$ cat src/rtl/uart_tx_sched.sv
// uart_tx_sched: APB master that shares the UART core TX path among
// NUM_REQ byte-stream requesters. It arbitrates round-robin and holds
// packet lock, polls the UART status register until the TX FIFO has room,
// then writes the byte into the UART data register.
module uart_tx_sched #(
  parameter int          NUM_REQ   = 4,
  parameter logic [31:0] STAT_ADDR = 32'h04,
  parameter logic [31:0] DATA_ADDR = 32'h00,
  parameter int          TXFF_BIT  = 1
) (
  input  logic                 pclk,
  input  logic                 prst_n,
  input  logic                 en,
  input  logic [NUM_REQ-1:0]   req_valid,
  input  logic [8*NUM_REQ-1:0] req_data,
  input  logic [NUM_REQ-1:0]   req_last,
  output logic [NUM_REQ-1:0]   req_ready,
  output logic [NUM_REQ-1:0]   grant,
  output logic                 busy,
  output logic [31:0]          m_paddr,
  output logic                 m_psel,
  output logic                 m_penable,
  output logic                 m_pwrite,
  output logic [31:0]          m_pwdata,
  input  logic [31:0]          m_prdata
);

  localparam int IW = (NUM_REQ > 1) ? $clog2(NUM_REQ) : 1;

  typedef enum logic [2:0] {
    S_IDLE,
    S_RD_SETUP,
    S_RD_ACCESS,
    S_WR_SETUP,
    S_WR_ACCESS
  } state_t;

  state_t             state, state_nx;
  logic               lock;
  logic [IW-1:0]      rr_ptr;
  logic [IW-1:0]      own_idx;
  logic [7:0]         byte_q;
  logic               last_q;
  logic [NUM_REQ-1:0] eligible;
  logic               found;
  logic [IW-1:0]      win_idx;
  logic               accept;
  logic               tx_full;
  logic               prdata_unused;

  // Only one status bit matters; the rest of the read word is deliberately ignored.
  assign prdata_unused = ^m_prdata;
  assign tx_full       = m_prdata[TXFF_BIT];

  // Index that is 'offs' positions after 'base', wrapping at NUM_REQ-1 -> 0.
  function automatic logic [IW-1:0] rr_index(input logic [IW-1:0] base, input int offs);
    int sum;
    sum = int'(base) + offs;
    if (sum >= NUM_REQ) sum = sum - NUM_REQ;
    return IW'(sum);
  endfunction

  // Winner search: locked owner only while a packet is open, else round-robin from rr_ptr+1.
  always_comb begin
    // NOTE: every variable gets a default before any branch, so no path can infer a latch.
    eligible  = lock ? (req_valid & grant) : req_valid;
    found     = 1'b0;
    win_idx   = '0;
    for (int k = 1; k <= NUM_REQ; k++) begin
      if (!found && eligible[rr_index(rr_ptr, k)]) begin
        found   = 1'b1;
        win_idx = rr_index(rr_ptr, k);
      end
    end
    accept    = (state == S_IDLE) && en && found;
    req_ready = '0;
    if (accept) req_ready[win_idx] = 1'b1;
  end

  // Next-state logic for the read-poll / write sequence.
  always_comb begin
    state_nx = state;
    unique case (state)
      S_IDLE:      if (accept) state_nx = S_RD_SETUP;
      S_RD_SETUP:  state_nx = S_RD_ACCESS;
      S_RD_ACCESS: state_nx = tx_full ? S_RD_SETUP : S_WR_SETUP;
      S_WR_SETUP:  state_nx = S_WR_ACCESS;
      S_WR_ACCESS: state_nx = S_IDLE;
      default:     state_nx = S_IDLE;
    endcase
  end

  // State register.
  always_ff @(posedge pclk or negedge prst_n) begin
    // NOTE: sequential state is updated with non-blocking assignments only.
    if (!prst_n) state <= S_IDLE;
    else         state <= state_nx;
  end

  // Byte capture, ownership, packet lock and round-robin pointer.
  always_ff @(posedge pclk or negedge prst_n) begin
    if (!prst_n) begin
      byte_q  <= '0;
      last_q  <= 1'b0;
      own_idx <= '0;
      grant   <= '0;
      lock    <= 1'b0;
      rr_ptr  <= IW'(NUM_REQ - 1);
    end else begin
      if (accept) begin
        byte_q  <= req_data[8*win_idx +: 8];
        last_q  <= req_last[win_idx];
        own_idx <= win_idx;
        grant   <= req_ready;
      end
      if (state == S_WR_ACCESS) begin
        if (last_q) begin
          lock   <= 1'b0;
          rr_ptr <= own_idx;
          grant  <= '0;
        end else begin
          lock   <= 1'b1;
        end
      end
    end
  end

  // Registered APB outputs, loaded from the state being entered; address/data hold in IDLE.
  always_ff @(posedge pclk or negedge prst_n) begin
    if (!prst_n) begin
      m_psel    <= 1'b0;
      m_penable <= 1'b0;
      m_pwrite  <= 1'b0;
      m_paddr   <= '0;
      m_pwdata  <= '0;
    end else begin
      m_psel    <= (state_nx != S_IDLE);
      m_penable <= (state_nx == S_RD_ACCESS) || (state_nx == S_WR_ACCESS);
      m_pwrite  <= (state_nx == S_WR_SETUP)  || (state_nx == S_WR_ACCESS);
      if (state_nx == S_RD_SETUP) m_paddr <= STAT_ADDR;
      if (state_nx == S_WR_SETUP) begin
        m_paddr  <= DATA_ADDR;
        m_pwdata <= {24'b0, byte_q};
      end
    end
  end

  assign busy = (state != S_IDLE) || lock;

endmodule

$ cat config.mk
export PLATFORM = asap7
export DESIGN_NAME = uart_tx_sched
export DESIGN_NICKNAME = d
export VERILOG_FILES = /design/src/rtl/uart_tx_sched.sv
export SDC_FILE = /design/constraint.sdc
export NUM_CORES = 1
export LEC_CHECK = 0
export BUFFER_PORTS_ARGS = -buffer_cell BUFx2_ASAP7_75t_R
export CORE_ASPECT_RATIO = 0.5
export CORE_MARGIN = 1
export CORE_UTILIZATION = 43
export CORNER = BC
export CTS_CLUSTER_DIAMETER = 8
export DETAILED_ROUTE_END_ITERATION = 10
export GPL_TIMING_DRIVEN = 0
export PLACE_DENSITY = 0.91
export REMOVE_ABC_BUFFERS = 1
export SYNTH_ARGS = -nofsm -noshare
export SYNTH_HDL_FRONTEND = slang
export SYNTH_SLANG_ARGS = --single-unit
$ cat constraint.sdc
# times in ps, capacitances in fF
create_clock -name pclk -period 240 [get_ports pclk]
set_input_delay 24 -clock pclk [delete_from_list [all_inputs] [get_ports pclk]]
set_output_delay 24 -clock pclk [all_outputs]
set_load 0.5 [all_outputs]
$ cat asap7_excerpts/config.mk
# Some lines of asap7/config.mk
# The design's config.mk overrides what is set with ?=.
export DONT_USE_CELLS          = *x1p*_ASAP7* *xp*_ASAP7*
export DONT_USE_CELLS          += SDF* ICG*
export MIN_ROUTING_LAYER       ?= M2
export MIN_CLK_ROUTING_LAYER   ?= M4
export MAX_ROUTING_LAYER       ?= M7
$ cat asap7_excerpts/tech.lef
# Some lines of asap7/lef/asap7_tech_1x_201209.lef
LAYER M1
  TYPE ROUTING ;
  DIRECTION VERTICAL ;
  PITCH 0.036 ;
  WIDTH 0.018 ;
END M1
LAYER M2
  TYPE ROUTING ;
  DIRECTION HORIZONTAL ;
  WIDTH 0.018 ;
  PITCH 0.045 0.036 ;
END M2
LAYER M3
  TYPE ROUTING ;
  DIRECTION VERTICAL ;
  PITCH 0.036 ;
  WIDTH 0.018 ;
END M3
LAYER M4
  TYPE ROUTING ;
  DIRECTION HORIZONTAL ;
  PITCH 0.048 ;
  WIDTH 0.024 ;
END M4
LAYER M5
  TYPE ROUTING ;
  DIRECTION VERTICAL ;
  PITCH 0.048 ;
  WIDTH 0.024 ;
END M5
LAYER M6
  TYPE ROUTING ;
  DIRECTION HORIZONTAL ;
  PITCH 0.064 ;
  WIDTH 0.032 ;
END M6
LAYER M7
  TYPE ROUTING ;
  DIRECTION VERTICAL ;
  PITCH 0.064 ;
  WIDTH 0.032 ;
  TYPE ROUTING ;
  DIRECTION VERTICAL ;
END M7
# Some lines of asap7/lef/asap7sc7p5t_28_R_1x_220121a.lef
SITE asap7sc7p5t
  CLASS CORE ;
  SIZE 0.054 BY 0.270 ;
END asap7sc7p5t
$ cat asap7_excerpts/setRC.tcl
# Some lines of asap7/setRC.tcl
# kohm/um and fF/um, for estimates until the routed wires are extracted.
set_layer_rc -layer M2 -resistance 4.62311E-02 -capacitance 1.84542E-01
set_layer_rc -layer M3 -resistance 3.63251E-02 -capacitance 1.53955E-01
set_layer_rc -layer M4 -resistance 2.03083E-02 -capacitance 1.89434E-01
set_layer_rc -layer M5 -resistance 1.93005E-02 -capacitance 1.71593E-01
set_layer_rc -layer M6 -resistance 1.18619E-02 -capacitance 1.76146E-01
set_layer_rc -layer M7 -resistance 1.25311E-02 -capacitance 1.47030E-01
set_wire_rc -signal -resistance 3.23151E-02 -capacitance 1.73323E-01
set_wire_rc -clock -resistance 5.13971E-02 -capacitance 1.44549E-01
$ cat asap7_excerpts/cells.lib
/* An excerpt, not the whole library; the values are those that the flow read. It holds, for a
   selection of cell families, the type with the most total area after synthesis of run 1. It also
   covers part of the worst setup path after layout of run 1. Some of that path's arcs have their
   delay table, with only the index points near the path's slews and loads. All files have the units
   and conditions of the first. Other cells, attributes and tables are omitted. */
/* asap7/lib/NLDM/asap7sc7p5t_INVBUF_RVT_FF_nldm_220122.lib.gz */
library (asap7sc7p5t_INVBUF_RVT_FF_nldm_211120) {
  delay_model : table_lookup;
  capacitive_load_unit (1,ff);
  leakage_power_unit : "1pW";
  time_unit : "1ps";
  voltage_unit : "1V";
  nom_temperature : 0;
  nom_voltage : 0.77;
  operating_conditions (PVT_0P77V_0C) {
    process : 1;
    temperature : 0;
    voltage : 0.77;
  }
  lu_table_template (delay_template_7x7_x1) {
    variable_1 : input_net_transition;
    variable_2 : total_output_net_capacitance;
  }
  cell (BUFx2_ASAP7_75t_R) {
    area : 0.0729;
    leakage_power () {
      value : 86.9786;
    }
    pin (Y) {
      direction : output;
      function : "A";
    }
    pin (A) {
      direction : input;
      capacitance : 0.577042;
    }
  }
  cell (BUFx6f_ASAP7_75t_R) {
    area : 0.1458;
    pin (Y) {
      direction : output;
      function : "A";
      timing () {
        related_pin : "A";
        timing_sense : positive_unate;
        timing_type : combinational;
        cell_fall (delay_template_7x7_x1) {
          index_1 ("10, 20, 40");
          index_2 ("2.88, 5.76, 11.52");
          values ( \
            "13.3651, 14.9841, 17.745", \
            "16.4406, 18.0847, 20.795", \
            "20.8547, 22.59, 25.426" \
          );
        }
      }
    }
    pin (A) {
      direction : input;
      capacitance : 1.33316;
    }
  }
}
/* asap7/lib/NLDM/asap7sc7p5t_OA_RVT_FF_nldm_211120.lib.gz */
library (asap7sc7p5t_OA_RVT_FF_nldm_211120) {
  lu_table_template (delay_template_7x7_x1) {
    variable_1 : input_net_transition;
    variable_2 : total_output_net_capacitance;
  }
  cell (OA21x2_ASAP7_75t_R) {
    area : 0.10206;
    leakage_power () {
      value : 118.393;
    }
    pin (Y) {
      direction : output;
      function : "(A1 * B) + (A2 * B)";
    }
    pin (A1) {
      direction : input;
      capacitance : 0.618357;
    }
    pin (A2) {
      direction : input;
      capacitance : 0.64849;
    }
    pin (B) {
      direction : input;
      capacitance : 0.636321;
    }
  }
  cell (OAI21x1_ASAP7_75t_R) {
    area : 0.11664;
    pin (Y) {
      direction : output;
      function : "(!A1 * !A2) + (!B)";
      timing () {
        related_pin : "A2";
        timing_sense : negative_unate;
        timing_type : combinational;
        cell_fall (delay_template_7x7_x1) {
          index_1 ("5, 10");
          index_2 ("0.72, 1.44, 2.88");
          values ( \
            "6.1407, 7.62529, 10.5357", \
            "7.03989, 8.62288, 11.5487" \
          );
        }
      }
    }
    pin (A1) {
      direction : input;
      capacitance : 1.23921;
    }
    pin (A2) {
      direction : input;
      capacitance : 1.07892;
    }
    pin (B) {
      direction : input;
      capacitance : 1.37889;
    }
  }
}
/* asap7/lib/NLDM/asap7sc7p5t_SIMPLE_RVT_FF_nldm_211120.lib.gz */
library (asap7sc7p5t_SIMPLE_RVT_FF_nldm_250407) {
  lu_table_template (delay_template_7x7) {
    variable_1 : input_net_transition;
    variable_2 : total_output_net_capacitance;
  }
  cell (NAND2x2_ASAP7_75t_R) {
    area : 0.1458;
    pin (Y) {
      direction : output;
      function : "(!A) + (!B)";
      timing () {
        related_pin : "A";
        timing_sense : negative_unate;
        timing_type : combinational;
        cell_rise (delay_template_7x7) {
          index_1 ("5, 10");
          index_2 ("1.44, 2.88");
          values ( \
            "7.70223, 9.71987", \
            "9.34862, 11.3785" \
          );
        }
      }
    }
    pin (A) {
      direction : input;
      capacitance : 2.09909;
    }
    pin (B) {
      direction : input;
      capacitance : 2.22176;
    }
  }
  cell (OR3x2_ASAP7_75t_R) {
    area : 0.10206;
    pin (Y) {
      direction : output;
      function : "(A) + (B) + (C)";
      timing () {
        related_pin : "A";
        timing_sense : positive_unate;
        timing_type : combinational;
        cell_fall (delay_template_7x7) {
          index_1 ("5, 10, 20, 40");
          index_2 ("2.88, 5.76, 11.52");
          values ( \
            "25.6574, 30.3851, 38.3175", \
            "26.8677, 31.597, 39.5291", \
            "29.7121, 34.4338, 42.3575", \
            "35.246, 39.9826, 47.9098" \
          );
        }
      }
    }
    pin (A) {
      direction : input;
      capacitance : 0.654571;
    }
    pin (B) {
      direction : input;
      capacitance : 0.613134;
    }
    pin (C) {
      direction : input;
      capacitance : 0.643408;
    }
  }
}
/* asap7/lib/NLDM/asap7sc7p5t_SEQ_RVT_FF_nldm_220123.lib */
library (asap7sc7p5t_SEQ_RVT_FF_nldm_220123) {
  lu_table_template (delay_template_7x7) {
    variable_1 : input_net_transition;
    variable_2 : total_output_net_capacitance;
  }
  cell (DFFASRHQNx1_ASAP7_75t_R) {
    area : 0.37908;
    leakage_power () {
      value : 190.671;
    }
    pin (QN) {
      direction : output;
      function : "IQN";
      timing () {
        related_pin : "CLK";
        timing_sense : non_unate;
        timing_type : rising_edge;
        cell_fall (delay_template_7x7) {
          index_1 ("10, 20, 40");
          index_2 ("2.88, 5.76");
          values ( \
            "48.2945, 57.9249", \
            "51.0991, 60.73", \
            "55.2367, 64.8754" \
          );
        }
      }
    }
    pin (CLK) {
      direction : input;
      capacitance : 0.503152;
    }
    pin (D) {
      direction : input;
      capacitance : 0.623429;
    }
    pin (RESETN) {
      direction : input;
      capacitance : 0.802909;
    }
    pin (SETN) {
      direction : input;
      capacitance : 1.16446;
    }
    ff (IQN,IQNN) {
      clear : "!SETN";
      clocked_on : "CLK";
      next_state : "!D";
      preset : "!RESETN";
    }
  }
}
# After elaboration in Yosys (flattened, before gate mapping)
# Index checks and enable logic that the tools add are counted.
totals:
  regBits: 64
classes:
  addsub: 8
  order_cmp: 10
  n_eq_ne: 8
  shifts: 1
  n_mux: 35
  bitwise: 1
  n_reduce_logical: 17
ops:
  columns: ["operator", "n"]
  rows:
  - ["32-bit 2-to-1 mux", 2]
  - ["32-bit by 6-bit indexed part select with 8-bit output", 1]
  - ["4-bit 2-to-1 mux", 5]
  - ["2-bit 2-to-1 mux", 9]
  - ["2-bit by 3-bit less-than comparator with 1-bit output, second input constant", 5]
  - ["3-bit by 2-bit equality test with 1-bit output, second input constant", 4]
  - ["3-bit one-hot mux with 4 select lines", 1]
  - ["1-bit 2-to-1 mux", 11]
  - ["1-bit binary-select mux with 2-bit select", 5]
  - ["3-bit greater-or-equal comparator, second input constant", 3]
  - ["2-bit by 1-bit subtractor with 2-bit output, second input constant", 4]
  - ["2-bit by 2-bit adder with 3-bit output, second input constant", 2]
  - ["3-bit by 1-bit equality test with 1-bit output, second input constant", 2]
  - ["3-bit equality test, second input constant", 2]
  - ["1-bit logical AND", 6]
  - ["3-bit nonzero test", 2]
  - ["2-bit by 3-bit adder with 4-bit output, second input constant", 1]
  - ["4-bit AND", 1]
  - ["4-bit by 3-bit greater-or-equal comparator with 1-bit output, second input constant", 1]
  - ["2-bit by 1-bit adder with 3-bit output, second input constant", 1]
  - ["1-bit zero test", 3]
  - ["3-bit zero test", 1]
  - ["1-bit logical OR", 3]
  - ["3-bit 2-to-1 mux", 1]
  - ["other kinds (4)", 4]

# Longest topological paths before layout
# Gate-level depths: netlist of run 1.
depth:
  depth_word: 23
  mapped_depth: 11
  depth_no_buf: 8

# Worst setup path before layout of run 1
# OpenSTA, ideal clock, no wires.
synth_path:
  kind: "reg2reg"
  start: "register rr_ptr[0]"
  end: "register byte_q[1]"
  setup_time_ps: 15.4
  arrival_ps: 240.1
  setup_slack_ps: -15.5
  stages_incl_launch_ff: 12
  n_path_buf: 3
  synth_period_minus_slack_ps: 255.5
  cell_sequence: "DFFASRHQNx1 > BUFx6f > BUFx12f > NAND2x2 > OA21x2 > NOR2x1 > OA221x2 > OR3x2 > BUFx6f > OR4x1 > OA211x2 > AOI22x1"
synth_via:
  elab_chain_len: 16
  elab_cells_between_ends: 40
  classes_between: "8 x add/sub; 4 x order compare; 1 x shift; 20 x mux; 7 x reduce/logical"
synth_lines:
  columns: ["element", "line", "source"]
  rows:
  - ["start: declaration", "40", "logic [IW-1:0] rr_ptr;"]
  - ["start signal: assignment", "108", "rr_ptr <= IW'(NUM_REQ - 1);"]
  - ["start signal: assignment", "119", "rr_ptr <= own_idx;"]
  - ["2-bit by 1-bit adder with 3-bit output", "58", "sum = int'(base) + offs;"]
  - ["3-bit greater-or-equal comparator / 2-bit by 1-bit subtractor with 2-bit output (equally long branches)", "59", "if (sum >= NUM_REQ) sum = sum - NUM_REQ;"]
  - ["2-bit 2-to-1 mux", "59", null]
  - ["1-bit binary-select mux with 2-bit select", "70", "if (!found && eligible[rr_index(rr_ptr, k)]) begin"]
  - ["1-bit 2-to-1 mux (implied by the code)", "70", null]
  - ["1-bit 2-to-1 mux", "70", null]
  - ["1-bit zero test", "70", null]
  - ["1-bit logical AND", "70", null]
  - ["1-bit 2-to-1 mux", "70", null]
  - ["1-bit zero test", "70", null]
  - ["1-bit logical AND", "70", null]
  - ["1-bit 2-to-1 mux", "70", null]
  - ["1-bit zero test", "70", null]
  - ["1-bit logical AND", "70", null]
  - ["2-bit 2-to-1 mux / 1-bit 2-to-1 mux (equally long branches)", "70", null]
  - ["32-bit by 6-bit indexed part select with 8-bit output / 1-bit logical AND (equally long branches)", "111, 75", null]
  - ["end signal: assignment", "111", "byte_q <= req_data[8*win_idx +: 8];"]
  - ["end: declaration", "42", "logic [7:0] byte_q;"]
# Parallel ways exist; a longest one is shown, timed or not. The select of a mux whose other input is x is not followed.
# A chain may end at the register's enable or synchronous reset.

# Final worst setup path of run 1
layout_path:
  start: "register rr_ptr[0]"
  end: "output port req_ready[1]"
layout_via:
  elab_chain_len: 20
  elab_cells_between_ends: 45
  classes_between: "8 x add/sub; 6 x order compare; 23 x mux; 8 x reduce/logical"
layout_lines:
  columns: ["element", "line", "source"]
  rows:
  - ["2-bit by 1-bit adder with 3-bit output", "58", null]
  - ["3-bit greater-or-equal comparator / 2-bit by 1-bit subtractor with 2-bit output (equally long branches)", "59", null]
  - ["2-bit 2-to-1 mux", "59", null]
  - ["1-bit binary-select mux with 2-bit select", "70", null]
  - ["1-bit 2-to-1 mux (implied by the code)", "70", null]
  - ["1-bit 2-to-1 mux", "70", null]
  - ["1-bit zero test", "70", null]
  - ["1-bit logical AND", "70", null]
  - ["[4 not listed]", null, null]
  - ["1-bit zero test", "70", null]
  - ["1-bit logical AND", "70", null]
  - ["2-bit 2-to-1 mux", "70", null]
  - ["2-bit by 3-bit less-than comparator with 1-bit output (implied by the code) / 2-bit by 1-bit greater-or-equal comparator with 1-bit output (equally long branches)", "77", "if (accept) req_ready[win_idx] = 1'b1;"]
  - ["1-bit logical AND (implied by the code)", "77", null]
  - ["1-bit 2-to-1 mux (implied by the code)", "77", null]
  - ["1-bit demux with 2-bit select", "77", null]
  - ["4-bit 2-to-1 mux *", "77", null]
  - ["end: declaration", "17", "output logic [NUM_REQ-1:0] req_ready,"]
# Mark *: on every way between the ends. The rest lies on a longest branch, timed or not. The select of a mux whose other input is x is not followed.

# Use of the excerpt's cells after synthesis of run 1
synth_cell_usage:
  columns: ["cell", "n", "total_area_um2"]
  rows:
  - ["DFFASRHQNx1", 33, 12.510]
  - ["BUFx2", 64, 4.666]
  - ["OA21x2", 32, 3.266]
  - ["OAI21x1", 5, 0.583]
  - ["BUFx6f", 3, 0.437]
  - ["OR3x2", 3, 0.306]
  - ["NAND2x2", 1, 0.146]
  - ["types not in the excerpt (27)", 156, 14.507]
  - ["total", 297, 36.421]

# Slew, load and delay along the final worst setup path of run 1
# Loads are pin plus wire capacitance. Wire resistance can move a delay away from a plain table lookup.
layout_launch:
  kind: "reg2out"
  launch_clock_arrival_ps: 41.4
layout_path_arcs:
  columns: ["cell", "pins", "edges", "input_wire_delay_ps", "in_slew_ps", "fanout", "load_cap_fF", "arc_delay_ps"]
  rows:
  - ["DFFASRHQNx1", "CLK to QN", "rise to fall", 0.0, 16.6, 2, 2.96, 50.3]
  - ["BUFx6f", "A to Y", "fall to fall", 0.2, 27.6, 6, 8.04, 20.1]
  - ["BUFx6f", "A to Y", "fall to fall", 2.2, 13.5, 1, 2.15, 14.0]
  - ["NAND2x2", "A to Y", "fall to rise", 0.2, 5.3, 1, 0.75, 6.8]
  - ["OA21x2", "B to Y", "rise to rise", 0.1, 11.9, 1, 1.44, 17.4]
  - ["OAI21x1", "A2 to Y", "rise to fall", 0.1, 9.2, 3, 2.75, 11.0]
  - ["OA221x2", "B1 to Y", "fall to fall", 0.3, 17.6, 2, 1.70, 25.7]
  - ["OR3x2", "A to Y", "fall to fall", 0.2, 10.7, 4, 4.82, 29.9]
  - ["NOR2x2", "A to Y", "fall to rise", 0.7, 20.0, 4, 6.21, 16.3]
  - ["AND3x4", "B to Y", "rise to rise", 1.1, 23.9, 2, 1.78, 23.0]
  - ["BUFx3", "A to Y", "rise to rise", 0.1, 9.3, 1, 0.70, 12.1]
layout_capture:
  arrival_ps: 273.3
  required_ps: 216.0
  setup_slack_ps: -57.3

==> flow_summary.toml, run 1 <==
[grt]
grt_pass1_wl_mm = 1.37
via_count_of_the_first_global_routing_pass = 2956
track_usage = 0.0845
grt_start_max_net_pins = 34
grt_remaining_overflow = 0

[synth]
syn-mean-instance-area_um2 = 0.123
synth_seq_cells = 33
async_flop_share = 1.00
synthTopCellsByArea = "DFFASRHQNx1_ASAP7_75t_R, BUFx2_ASAP7_75t_R, OA21x2_ASAP7_75t_R, NAND2x1_ASAP7_75t_R, AND2x2_ASAP7_75t_R"
cell_area_after_technology_mapping_um2 = 36.4
yosys_most_used_dff = "DFFASRHQNx1_ASAP7_75t_R"
synth_common_cells = "BUFx2_ASAP7_75t_R, DFFASRHQNx1_ASAP7_75t_R, OA21x2_ASAP7_75t_R, INVx1_ASAP7_75t_R, NAND2x1_ASAP7_75t_R"
synth_most_common_cell = "BUFx2_ASAP7_75t_R"
synthDominantCellAreaShare = 0.343
synth_cells = 297
synth.lib_cells_used.distinct = 34
post-synth-top-area-cell = "DFFASRHQNx1_ASAP7_75t_R"
sequential_fraction_of_the_synthesis_area = 0.343
yosys_warnings = 1

[clocking]
tritoncts_clock_tree = "done"
cts_bufs_inserted = 5
cts_root_buf = "BUFx4_ASAP7_75t_R"
clk_transition_reported_paths_ps = 17
htree_num_levels = 2
ctsLongestPathBuffers = 2
numClockSinks = 33
worstSkewPairLatency_ps = 41

[worst_setup_path]
cp_top_family = "simple AND/OR/NAND/NOR gates"
critical_path.cell_chain = "BUFx6f -> BUFx6f -> NAND2x2 -> OA21x2 -> OAI21x1 -> OA221x2 -> OR3x2 -> NOR2x2 -> AND3x4 -> BUFx3"
timing_worst_setup_path_type = "flip-flop to output pin"
sort_of_element_at_the_end_of_the_critical_path = "output pin"
slowest_stage = "DFFASRHQNx1_ASAP7_75t_R"
cp_num_buf_inv = 3
timing.critical_path.slowest_cell_delay_ps = 50
timing.critical_path.arrival_ps = 273
crit_path_max_fanout = 6
critical_path.startpoint_type = "flip-flop"
crit_top_cell = "BUFx6f_ASAP7_75t_R"
worstPathRequired_ps = 216

[final_layout]
final.fill_count = 378
post_route_cells_drive_above_1_share = 0.442
diodes = 0
flow.area_growth_from_synthesis_pct = 25.7
final_design_area_excluding_fillers_um2 = 45.8
nets = 495

[routing]
drt_total_wl_um = 895
m3WireLength_um = 422
wl_per_cell_um = 1.92
detailed_routed_wire_length_on_m4_um = 140
first_pass_iters = 2
routed-via-count = 3027
detail_route.drc_violations = 0
antenna_left = 0
post_drt_via_cell_ratio = 6.48
drt_iter0_markers = 71
m2_length_um = 258

[outcome]
failed_checks = "negative setup slack"
outcome = "finished, violations left"

[place]
detailedPlace.worstSlack_ps = -110
buffer_ports.inserted = 64
place.gp.congestion = 0.549
post-dp-hpwl_um = 604
placedInstanceArea_um2 = 40.6

[floorplanning]
floorplan_die_area_um2 = 128
die_w_um = 15.0
floorplan.die.height_um = 8.51
core-area_um2 = 80.5
rows = 23
io_pins = 151
floorplan.initialDensity = 0.453

[sta]
final.setup.worst_slack_ps = -57.3
slew_violations = 0
total_count_of_hold_check_failures_in_the_final_report = 0
timing.slew.headroom = 0.651
period_minus_slack_ps = 297
grt_setup_unrepaired = "yes"
max_slew.worst_pin.slew_ps = 112
final.setup_skew_ps = 2.34
setup_viol = 18
maxClockFrequency_mhz = 3360
period_share = 1.24

[job]
reported_max_cap_violation_count = 0

[pwr]
power.leakage_nw = 23.8
peakVddDrop_v = 0.0122
powerDensity_nw_per_um2 = 39000

[min_path]
hold_class = "primary input to flip-flop"
report_power, final:
part	switching [W]	internal [W]	leakage, nW
clock	0.0000776	0.0000732	0.647
combinational	0.000581	0.000635	19.3
sequential	0.0000714	0.000348	3.86
placed cells by master (no fill, tap or decap), types with 13 or more instances in the layout:
cell type | synthesis | final
INVx1_ASAP7_75t_R | 31 | 31
BUFx2_ASAP7_75t_R | 64 | 65
BUFx3_ASAP7_75t_R | 1 | 22
AO21x1_ASAP7_75t_R | 13 | 13
NAND2x1_ASAP7_75t_R | 21 | 20
DFFASRHQNx1_ASAP7_75t_R | 33 | 33
TIELOx1_ASAP7_75t_R | 1 | 55
TIEHIx1_ASAP7_75t_R | 1 | 33
OA21x2_ASAP7_75t_R | 32 | 32
AND2x2_ASAP7_75t_R | 20 | 20
worst min-delay path, stage by stage:
cell and delay, ps:
BUFx2_ASAP7_75t_R 11, BUFx2_ASAP7_75t_R 12, AO22x1_ASAP7_75t_R 15
kinds of logic after synthesis:
logic type | share of synthesized area
compound gates | 0.253
buf+inv | 0.195
flops | 0.343
other cells | 0.00240
simple gates | 0.206
registers in the layout, indices dropped and copies added (netlist names), 2 cells and up:
register	cells
byte_q	8
m_pwdata	8
grant	4
state	3
own_idx	2
rr_ptr	2
routing by layer:
| metal | track usage | part of all wire | vias up |
|---|---|---|---|
| M1 | - | - | 1093 |
| M2 | 0.158 | 0.29 | 1558 |
| M3 | 0.176 | 0.47 | 304 |
| M4 | 0.0409 | 0.16 | 72 |
| M5 | 0.0403 | 0.082 | 0 |
| M6 | 0 | 0 | 0 |
| M7 | 0 | 0 | - |
area by class of cell:
type                    instances  area, µm²  share of cell area
multi-input cells             159       17.3               0.378
flip-flops and latches         33       12.5               0.273
repair buffers                 99       8.38               0.183
tie cells                      88       3.85              0.0841
inverters                      34       1.56              0.0341
well taps                      46       1.34              0.0293
clock buffers                   6      0.685              0.0150
clock inverters                 2      0.160             0.00350
per-stage QoR:
step	power [W]	utilization	hold WS, ps	TNS [ps]	cells
after global placement	0.00132	0.505	38.1	-1587	423
after global routing	0.00184	0.569	5.63	-713	467
final	0.00179	0.569	6.88	-627	467
after CTS	0.00175	0.566	6.25	-532	465
after floorplan	0.00116	-	-1.79	-1009	313
after detailed placement	0.00133	0.505	39.0	-1616	423
worst paths after layout:
path                                      to    startpoint  slack (ps)  depth (start not counted)
worst min register to register    own_idx[1]    own_idx[1]          39                          1
worst min-delay path               byte_q[5]  req_data[21]           7                          3
worst max register to register     byte_q[6]     rr_ptr[0]         -43                         12
worst max-delay path            req_ready[1]     rr_ptr[0]         -57                         10
max in group asynchronous          rr_ptr[1]        prst_n         183                          2
min in group asynchronous           grant[0]        prst_n          10                          2
repair_timing:
item                                    CTS  global route
resized for setup                        29             0
endpoints found under the setup margin   20            18
gates cloned                              2             0
pin swaps                                25             5
endpoints found under the hold margin     6             0
hold buffers                              5             0
setup buffers                            27             3
No activity file was read; power rests on OpenSTA's default activity.
==> run 2: changes to the inputs <==
ABC_AREA = 1   (was unset)
PLACE_DENSITY = 0.9   (was 0.91)
==> run 2 against run 1 <==
Net effect: the flow finishes with violations (negative hold slack, negative setup slack); total power is 23% higher; flip-flop and latch count stayed put; critical path depth is 2 higher; core utilization is 0.28 points higher; fmax is 0.84% higher; non-clock buffer count is 5 higher; synthesized cell count is 11% higher; first-iteration DRC count is 66% lower; sequential share of layout area is 1.9 points lower; register-to-register slack worse by 3 ps; synthesized area is 5.3% higher; highest routed layer unchanged.
==> flow_summary.toml, run 2 <==
[floorplanning]
floorplan_die_area_um2 = 133
floorplan.die.height_um = 8.68
die_w_um = 15.4
core-area_um2 = 86.1
rows = 24
io_pins = 151
floorplan.initialDensity = 0.446

[clocking]
tritoncts_clock_tree = "done"
numClockSinks = 33
clk_transition_reported_paths_ps = 17
htree_num_levels = 2
worstSkewPairLatency_ps = 41
cts_bufs_inserted = 5
ctsLongestPathBuffers = 2
cts_root_buf = "BUFx4_ASAP7_75t_R"

[synth]
synth_common_cells = "BUFx2_ASAP7_75t_R, NAND2x1_ASAP7_75t_R, INVx1_ASAP7_75t_R, AOI21x1_ASAP7_75t_R, DFFASRHQNx1_ASAP7_75t_R"
sequential_fraction_of_the_synthesis_area = 0.326
cell_area_after_technology_mapping_um2 = 38.4
compound_gate_fraction_of_synth_area = 0.201
largest_family_of_logic_cells_by_synthesized_area = "simple AND/OR/NAND/NOR gates"
synth_seq_cells = 33
post_synth_and_or_nand_nor_area_fraction = 0.273
synthTopCellsByArea = "DFFASRHQNx1_ASAP7_75t_R, AOI21x1_ASAP7_75t_R, BUFx2_ASAP7_75t_R, NAND2x1_ASAP7_75t_R, NOR2x1_ASAP7_75t_R"
synthDominantCellAreaShare = 0.326
syn-mean-instance-area_um2 = 0.116
yosys_most_used_dff = "DFFASRHQNx1_ASAP7_75t_R"
post-synth-top-area-cell = "DFFASRHQNx1_ASAP7_75t_R"
async_flop_share = 1.00
synth_most_common_cell = "BUFx2_ASAP7_75t_R"
synth.lib_cells_used.distinct = 25
synth_adder_area_share = 0
synth_cells = 331
synth-xor-area-share = 0.00418
yosys_warnings = 1

[sta]
final.setup_skew_ps = 2.55
total_count_of_hold_check_failures_in_the_final_report = 6
slew_violations = 0
period_share = 1.23
final.setup.worst_slack_ps = -54.8
timing.slew.headroom = 0.648
maxClockFrequency_mhz = 3390
max_slew.worst_pin.slew_ps = 113
finalHoldWorstSlack_ps = -1.76
grt_setup_unrepaired = "yes"
setup_viol = 17
period_minus_slack_ps = 295

[worst_setup_path]
timing_worst_setup_path_type = "flip-flop to output pin"
critical_path.cell_chain = "BUFx6f -> BUFx3 -> NAND2x1 -> AOI21x1 -> NOR2x2 -> INVx2 -> OAI21x1 -> OAI21x1 -> AND2x2 -> NAND2x1 -> INVx1 -> BUFx3"
critical_path.startpoint_type = "flip-flop"
reg2reg_from = "lock"
reg2reg_setup_slack_ps = -46
slowest_stage = "DFFASRHQNx1_ASAP7_75t_R"
timing.critical_path.arrival_ps = 271
cp-startpoint = "rr_ptr[0]"
reg2reg_depth = 14
critPathCapture = "req_ready[0]"
crit_path_max_fanout = 8
worstReg2RegEnd = "byte_q[7]"
timing.critical_path.slowest_cell_delay_ps = 43
sort_of_element_at_the_end_of_the_critical_path = "output pin"
worstPathRequired_ps = 216

[pwr]
finalPower_w = 0.00220
power.leakage_nw = 26.2
peakVddDrop_v = 0.00992
powerDensity_nw_per_um2 = 44700

[final_layout]
flow.area_growth_from_synthesis_pct = 28.2
mostFrequentLayoutCells = "BUFx2_ASAP7_75t_R, TIELOx1_ASAP7_75t_R, INVx1_ASAP7_75t_R, NAND2x1_ASAP7_75t_R, AOI21x1_ASAP7_75t_R"
mostFrequentLayoutCell = "BUFx2_ASAP7_75t_R"
diodes = 0
post_route_cells_drive_above_1_share = 0.338
nets = 539
final_cell_count_no_fill = 513
post_layout_utilization_of_the_core = 0.571
largest_registers = "byte_q: 8 flops, m_pwdata: 8 flops, grant: 4 flops"

[grt]
grt_busiest_layer = "M2"
groute.layer.m3.usage = 0.145
global_route.usage.m2 = 0.152
grt_pass1_wl_mm = 1.28
via_count_of_the_first_global_routing_pass = 2876
grt_start_max_net_pins = 34
grtUsagem4 = 0.0352
track_usage = 0.0743
grt_remaining_overflow = 0

[place]
place_inst = 464
place.gp.congestion = 0.517
post-dp-hpwl_um = 613
buffer_ports.inserted = 64
detailedPlace.worstSlack_ps = -144

[routing]
antenna_left = 0
routed-via-count = 2944
drt_total_wl_um = 863
post_drt_via_cell_ratio = 5.74
wl_per_cell_um = 1.68
detail_route.drc_violations = 0
drt_iter0_markers = 24
first_pass_iters = 4

[job]
reported_max_cap_violation_count = 0

[outcome]
outcome = "finished, violations left"
failed_checks = "negative hold slack, negative setup slack"

[min_path]
hold_class = "primary input to asynchronous set/reset pin"
-- run 2: changes by cell type after synthesis, sizes merged, moves of 5 or more --
cell | before | now
AO22 | 5 | 0
OA211 | 7 | 0
AOI21 | 3 | 37
NAND3 | 1 | 9
NOR2 | 6 | 32
NAND2 | 22 | 50
OA21 | 32 | 11
AND3 | 11 | 6
OR3 | 9 | 0
AO221 | 7 | 0
AND2 | 21 | 9
BUF | 70 | 65
INV | 34 | 51
OAI21 | 5 | 10
-- run 2: cell type report --
class	instances	area, µm²
inverters	51	2.49
fillers	450	36.9
tie cells	88	3.85
well taps	48	1.40
multi-input cells	181	19.3
clock buffers	6	0.744
repair buffers	104	8.79
flip-flops and latches	33	12.5
clock inverters	2	0.146
-- run 2: power by group --
| part | switching, W | internal, W | leakage (nW) |
|---|---|---|---|
| registers | 0.0000657 | 0.000350 | 3.81 |
| logic | 0.000911 | 0.000713 | 21.6 |
| clock network | 0.0000762 | 0.0000821 | 0.707 |
-- run 2: cell families (layout without fill, tap and decap cells) --
kind of cell    count (synthesis)  count (layout)
other cells                     2              88
simple gates                  109             109
buf+inv                       116             163
compound gates                 70              71
flops                          33              33
xor+xnor                        1               1
-- run 2: critical path: cells and delay by family (launching register included) --
| family | cells | cell delay [ps] |
|---|---|---|
| compound gates | 3 | 48 |
| buf+inv | 5 | 65 |
| flops | 1 | 43 |
| simple gates | 4 | 68 |
-- run 2: stage by stage --
step	setup TNS [ps]	area (µm²)
after floorplan	-1518	37.1
after global placement	-2121	43.2
after detailed placement	-2241	43.2
after CTS	-476	46.7
after global routing	-730	49.2
final	-619	49.2
-- run 2: worst min path at each step --
stage / startpoint / end / slack (ps) / cells past startpoint
after floorplan: prst_n / rr_ptr[0] / -2 / 0
after global placement: prst_n / m_pwrite / 45 / 1
after detailed placement: m_prdata[1] / m_pwrite / 45 / 3
after CTS: prst_n / m_psel / 0.4 / 1
after global routing: prst_n / m_psel / -0.8 / 1
final: prst_n / m_psel / -2 / 1
-- run 2: routing by layer --
metal	wire (µm)	part of all wire
M2	297	0.34
M3	398	0.46
M4	121	0.14
M5	46	0.053
M6	0	0
M7	0	0
-- run 2: what timing repair did --
item                       4_1_cts  5_1_grt
gates cloned                     1        1
pin swaps                       15       38
setup buffers                   18       23
hold buffers                     1        0
resized for setup               16       17
setup endpoints to repair       19       17
hold endpoints to repair         1        0
==> run 3: changes to the inputs <==
CELL_PAD_IN_SITES_DETAIL_PLACEMENT = 0   (was unset)
CELL_PAD_IN_SITES_GLOBAL_PLACEMENT = 2   (was unset)
CORE_UTILIZATION = 25   (was 43)
PLACE_DENSITY = 0.92   (was 0.9)
==> run 3 against run 2 <==
Net effect: the run ends with negative setup slack unresolved; setup slack better by 3.4 ps; clock skew down 0.058 ps; core utilization down 24 points; register-to-register slack better by 20 ps; global-route usage down 2.6 points; clock power up 17%; fmax up 1.2%; sequential share of layout area down 0.29 points; critical path depth unchanged; flip-flop and latch count unchanged.
==> flow_summary.toml, run 3 (synthesized netlist as in run 2, its figures left out) <==
[outcome]
outcome = "finished, violations left"
failed_checks = "negative setup slack"

[min_path]
hold_class = "primary input to flip-flop"

[clocking]
numClockSinks = 33
worstSkewPairLatency_ps = 41
cts_bufs_inserted = 5
tritoncts_clock_tree = "done"
clk_transition_reported_paths_ps = 16
ctsLongestPathBuffers = 2
cts_root_buf = "BUFx4_ASAP7_75t_R"
htree_num_levels = 2

[sta]
finalHoldWorstSlack_ps = 2.01
slew_violations = 0
max_slew.worst_pin.slew_ps = 127
final.setup.worst_slack_ps = -51.4
final.setup_skew_ps = 2.49
setup_viol = 16
period_share = 1.21
total_count_of_hold_check_failures_in_the_final_report = 0
period_minus_slack_ps = 291
grt_setup_unrepaired = "yes"
timing.slew.headroom = 0.603
maxClockFrequency_mhz = 3430

[routing]
drt_total_wl_um = 826
wl_per_cell_um = 1.59
routed-via-count = 2915
detail_route.drc_violations = 0
first_pass_iters = 3
drt_iter0_markers = 43
antenna_left = 0
post_drt_via_cell_ratio = 5.60

[grt]
grt_remaining_overflow = 0
track_usage = 0.0483
grtUsagem4 = 0.0168
grt_pass1_wl_mm = 1.30
grt_busiest_layer = "M2"
groute.layer.m3.usage = 0.0939
via_count_of_the_first_global_routing_pass = 2897
grt_start_max_net_pins = 34
global_route.usage.m2 = 0.104

[final_layout]
largest_registers = "byte_q: 8 flops, m_pwdata: 8 flops, grant: 4 flops"
nets = 531
mostFrequentLayoutCell = "BUFx2_ASAP7_75t_R"
diodes = 0
post_route_cells_drive_above_1_share = 0.352
flow.area_growth_from_synthesis_pct = 29.7
mostFrequentLayoutCells = "BUFx2_ASAP7_75t_R, TIELOx1_ASAP7_75t_R, INVx1_ASAP7_75t_R"
final.fill_count = 747

[pwr]
finalPower_w = 0.00223
powerDensity_nw_per_um2 = 44700
power.leakage_nw = 26.1
peakVddDrop_v = 0.0112

[worst_setup_path]
cp_top_family = "compound AO/OA/AOI/OAI gates"
crit_top_cell = "OAI21x1_ASAP7_75t_R"
sort_of_element_at_the_end_of_the_critical_path = "output pin"
worstPathRequired_ps = 216
timing.critical_path.arrival_ps = 267
critical_path.cell_chain = "BUFx6f -> OAI21x1 -> NAND2x1 -> AOI21x1 -> NOR2x2 -> INVx2 -> OAI21x1 -> OAI21x1 -> AND2x2 -> NAND2x1 -> INVx1 -> BUFx3"
timing.critical_path.slowest_cell_delay_ps = 44
cp_num_buf_inv = 4
slowest_stage = "DFFASRHQNx1_ASAP7_75t_R"
timing_worst_setup_path_type = "flip-flop to output pin"
crit_path_max_fanout = 5
critical_path.startpoint_type = "flip-flop"

[place]
buffer_ports.inserted = 64
detailedPlace.worstSlack_ps = -138
place.gp.congestion = 0.517
post-dp-hpwl_um = 617

[floorplanning]
core-area_um2 = 151
floorplan.initialDensity = 0.255
floorplan.die.height_um = 10.8
die_w_um = 19.5
rows = 32
floorplan_die_area_um2 = 210
io_pins = 151

[job]
reported_max_cap_violation_count = 0
-- run 3: worst reg2reg max path: cells and delay by family (launching register included) --
kind | cells | stage delay, ps
buffers and inverters | 5 | 81
and+or+nand+nor | 3 | 40
DFF | 1 | 44
AOI/OAI and AO/OA | 6 | 88
-- run 3: worst paths after layout --
check / start / to / slack (ps) / depth (start not counted)
max in group asynchronous: prst_n / rr_ptr[1] / 172 / 2
max reg2reg: lock / byte_q[1] / -26 / 14
min reg2reg: byte_q[3] / m_pwdata[3] / 48 / 2
min: m_prdata[1] / m_pwrite / 2 / 3
max: lock / req_ready[0] / -51 / 12
min in group asynchronous: prst_n / m_pwdata[7] / 5 / 2
-- run 3: what timing repair did --
action / in CTS / in global routing
hold buffers: 0 / 1
hold endpoints to repair: 0 / 3
pin swaps: 21 / 29
resized for setup: 28 / 14
setup buffers: 22 / 12
endpoints found under the setup margin: 19 / 18
cloned: 1 / 0
-- run 3: routing by layer --
metal	vias up	part of all wire	wire length [µm]
M1	1129	-	-
M2	1506	0.38	312
M3	196	0.45	368
M4	84	0.087	72
M5	0	0.088	73
M6	0	0	0
M7	-	0	0
-- run 3: cell type report --
| cell class | count | area (µm²) | area share |
|---|---|---|---|
| Timing Repair Buffer | 96 | 8.12 | 0.163 |
| Tie cell | 88 | 3.85 | 0.0774 |
| Sequential cell | 33 | 12.5 | 0.251 |
| Tap cell | 64 | 1.87 | 0.0375 |
| Multi-Input combinational cell | 181 | 19.8 | 0.398 |
| Clock buffer | 8 | 1.05 | 0.0211 |
| Inverter | 51 | 2.54 | 0.0510 |
-- run 3: per-stage QoR --
step                      instances   util  area (µm²)  TNS (ps)
after floorplan                 352      -        37.1     -1518
after global placement          480  0.290        43.7     -2173
after detailed placement        480  0.290        43.7     -2163
after CTS                       511  0.320        48.3      -367
after global routing            521  0.330        49.8      -570
final                           521  0.330        49.8      -427
-- run 3: power breakdown --
| group | total [W] | internal (W) | switching [W] | leakage, nW |
|---|---|---|---|---|
| sequential | 0.000408 | 0.000350 | 0.0000580 | 3.81 |
| clock | 0.000185 | 0.000111 | 0.0000739 | 0.881 |
| combinational | 0.00163 | 0.000696 | 0.000937 | 21.4 |
| total | 0.00223 | 0.00116 | 0.00107 | 26.1 |
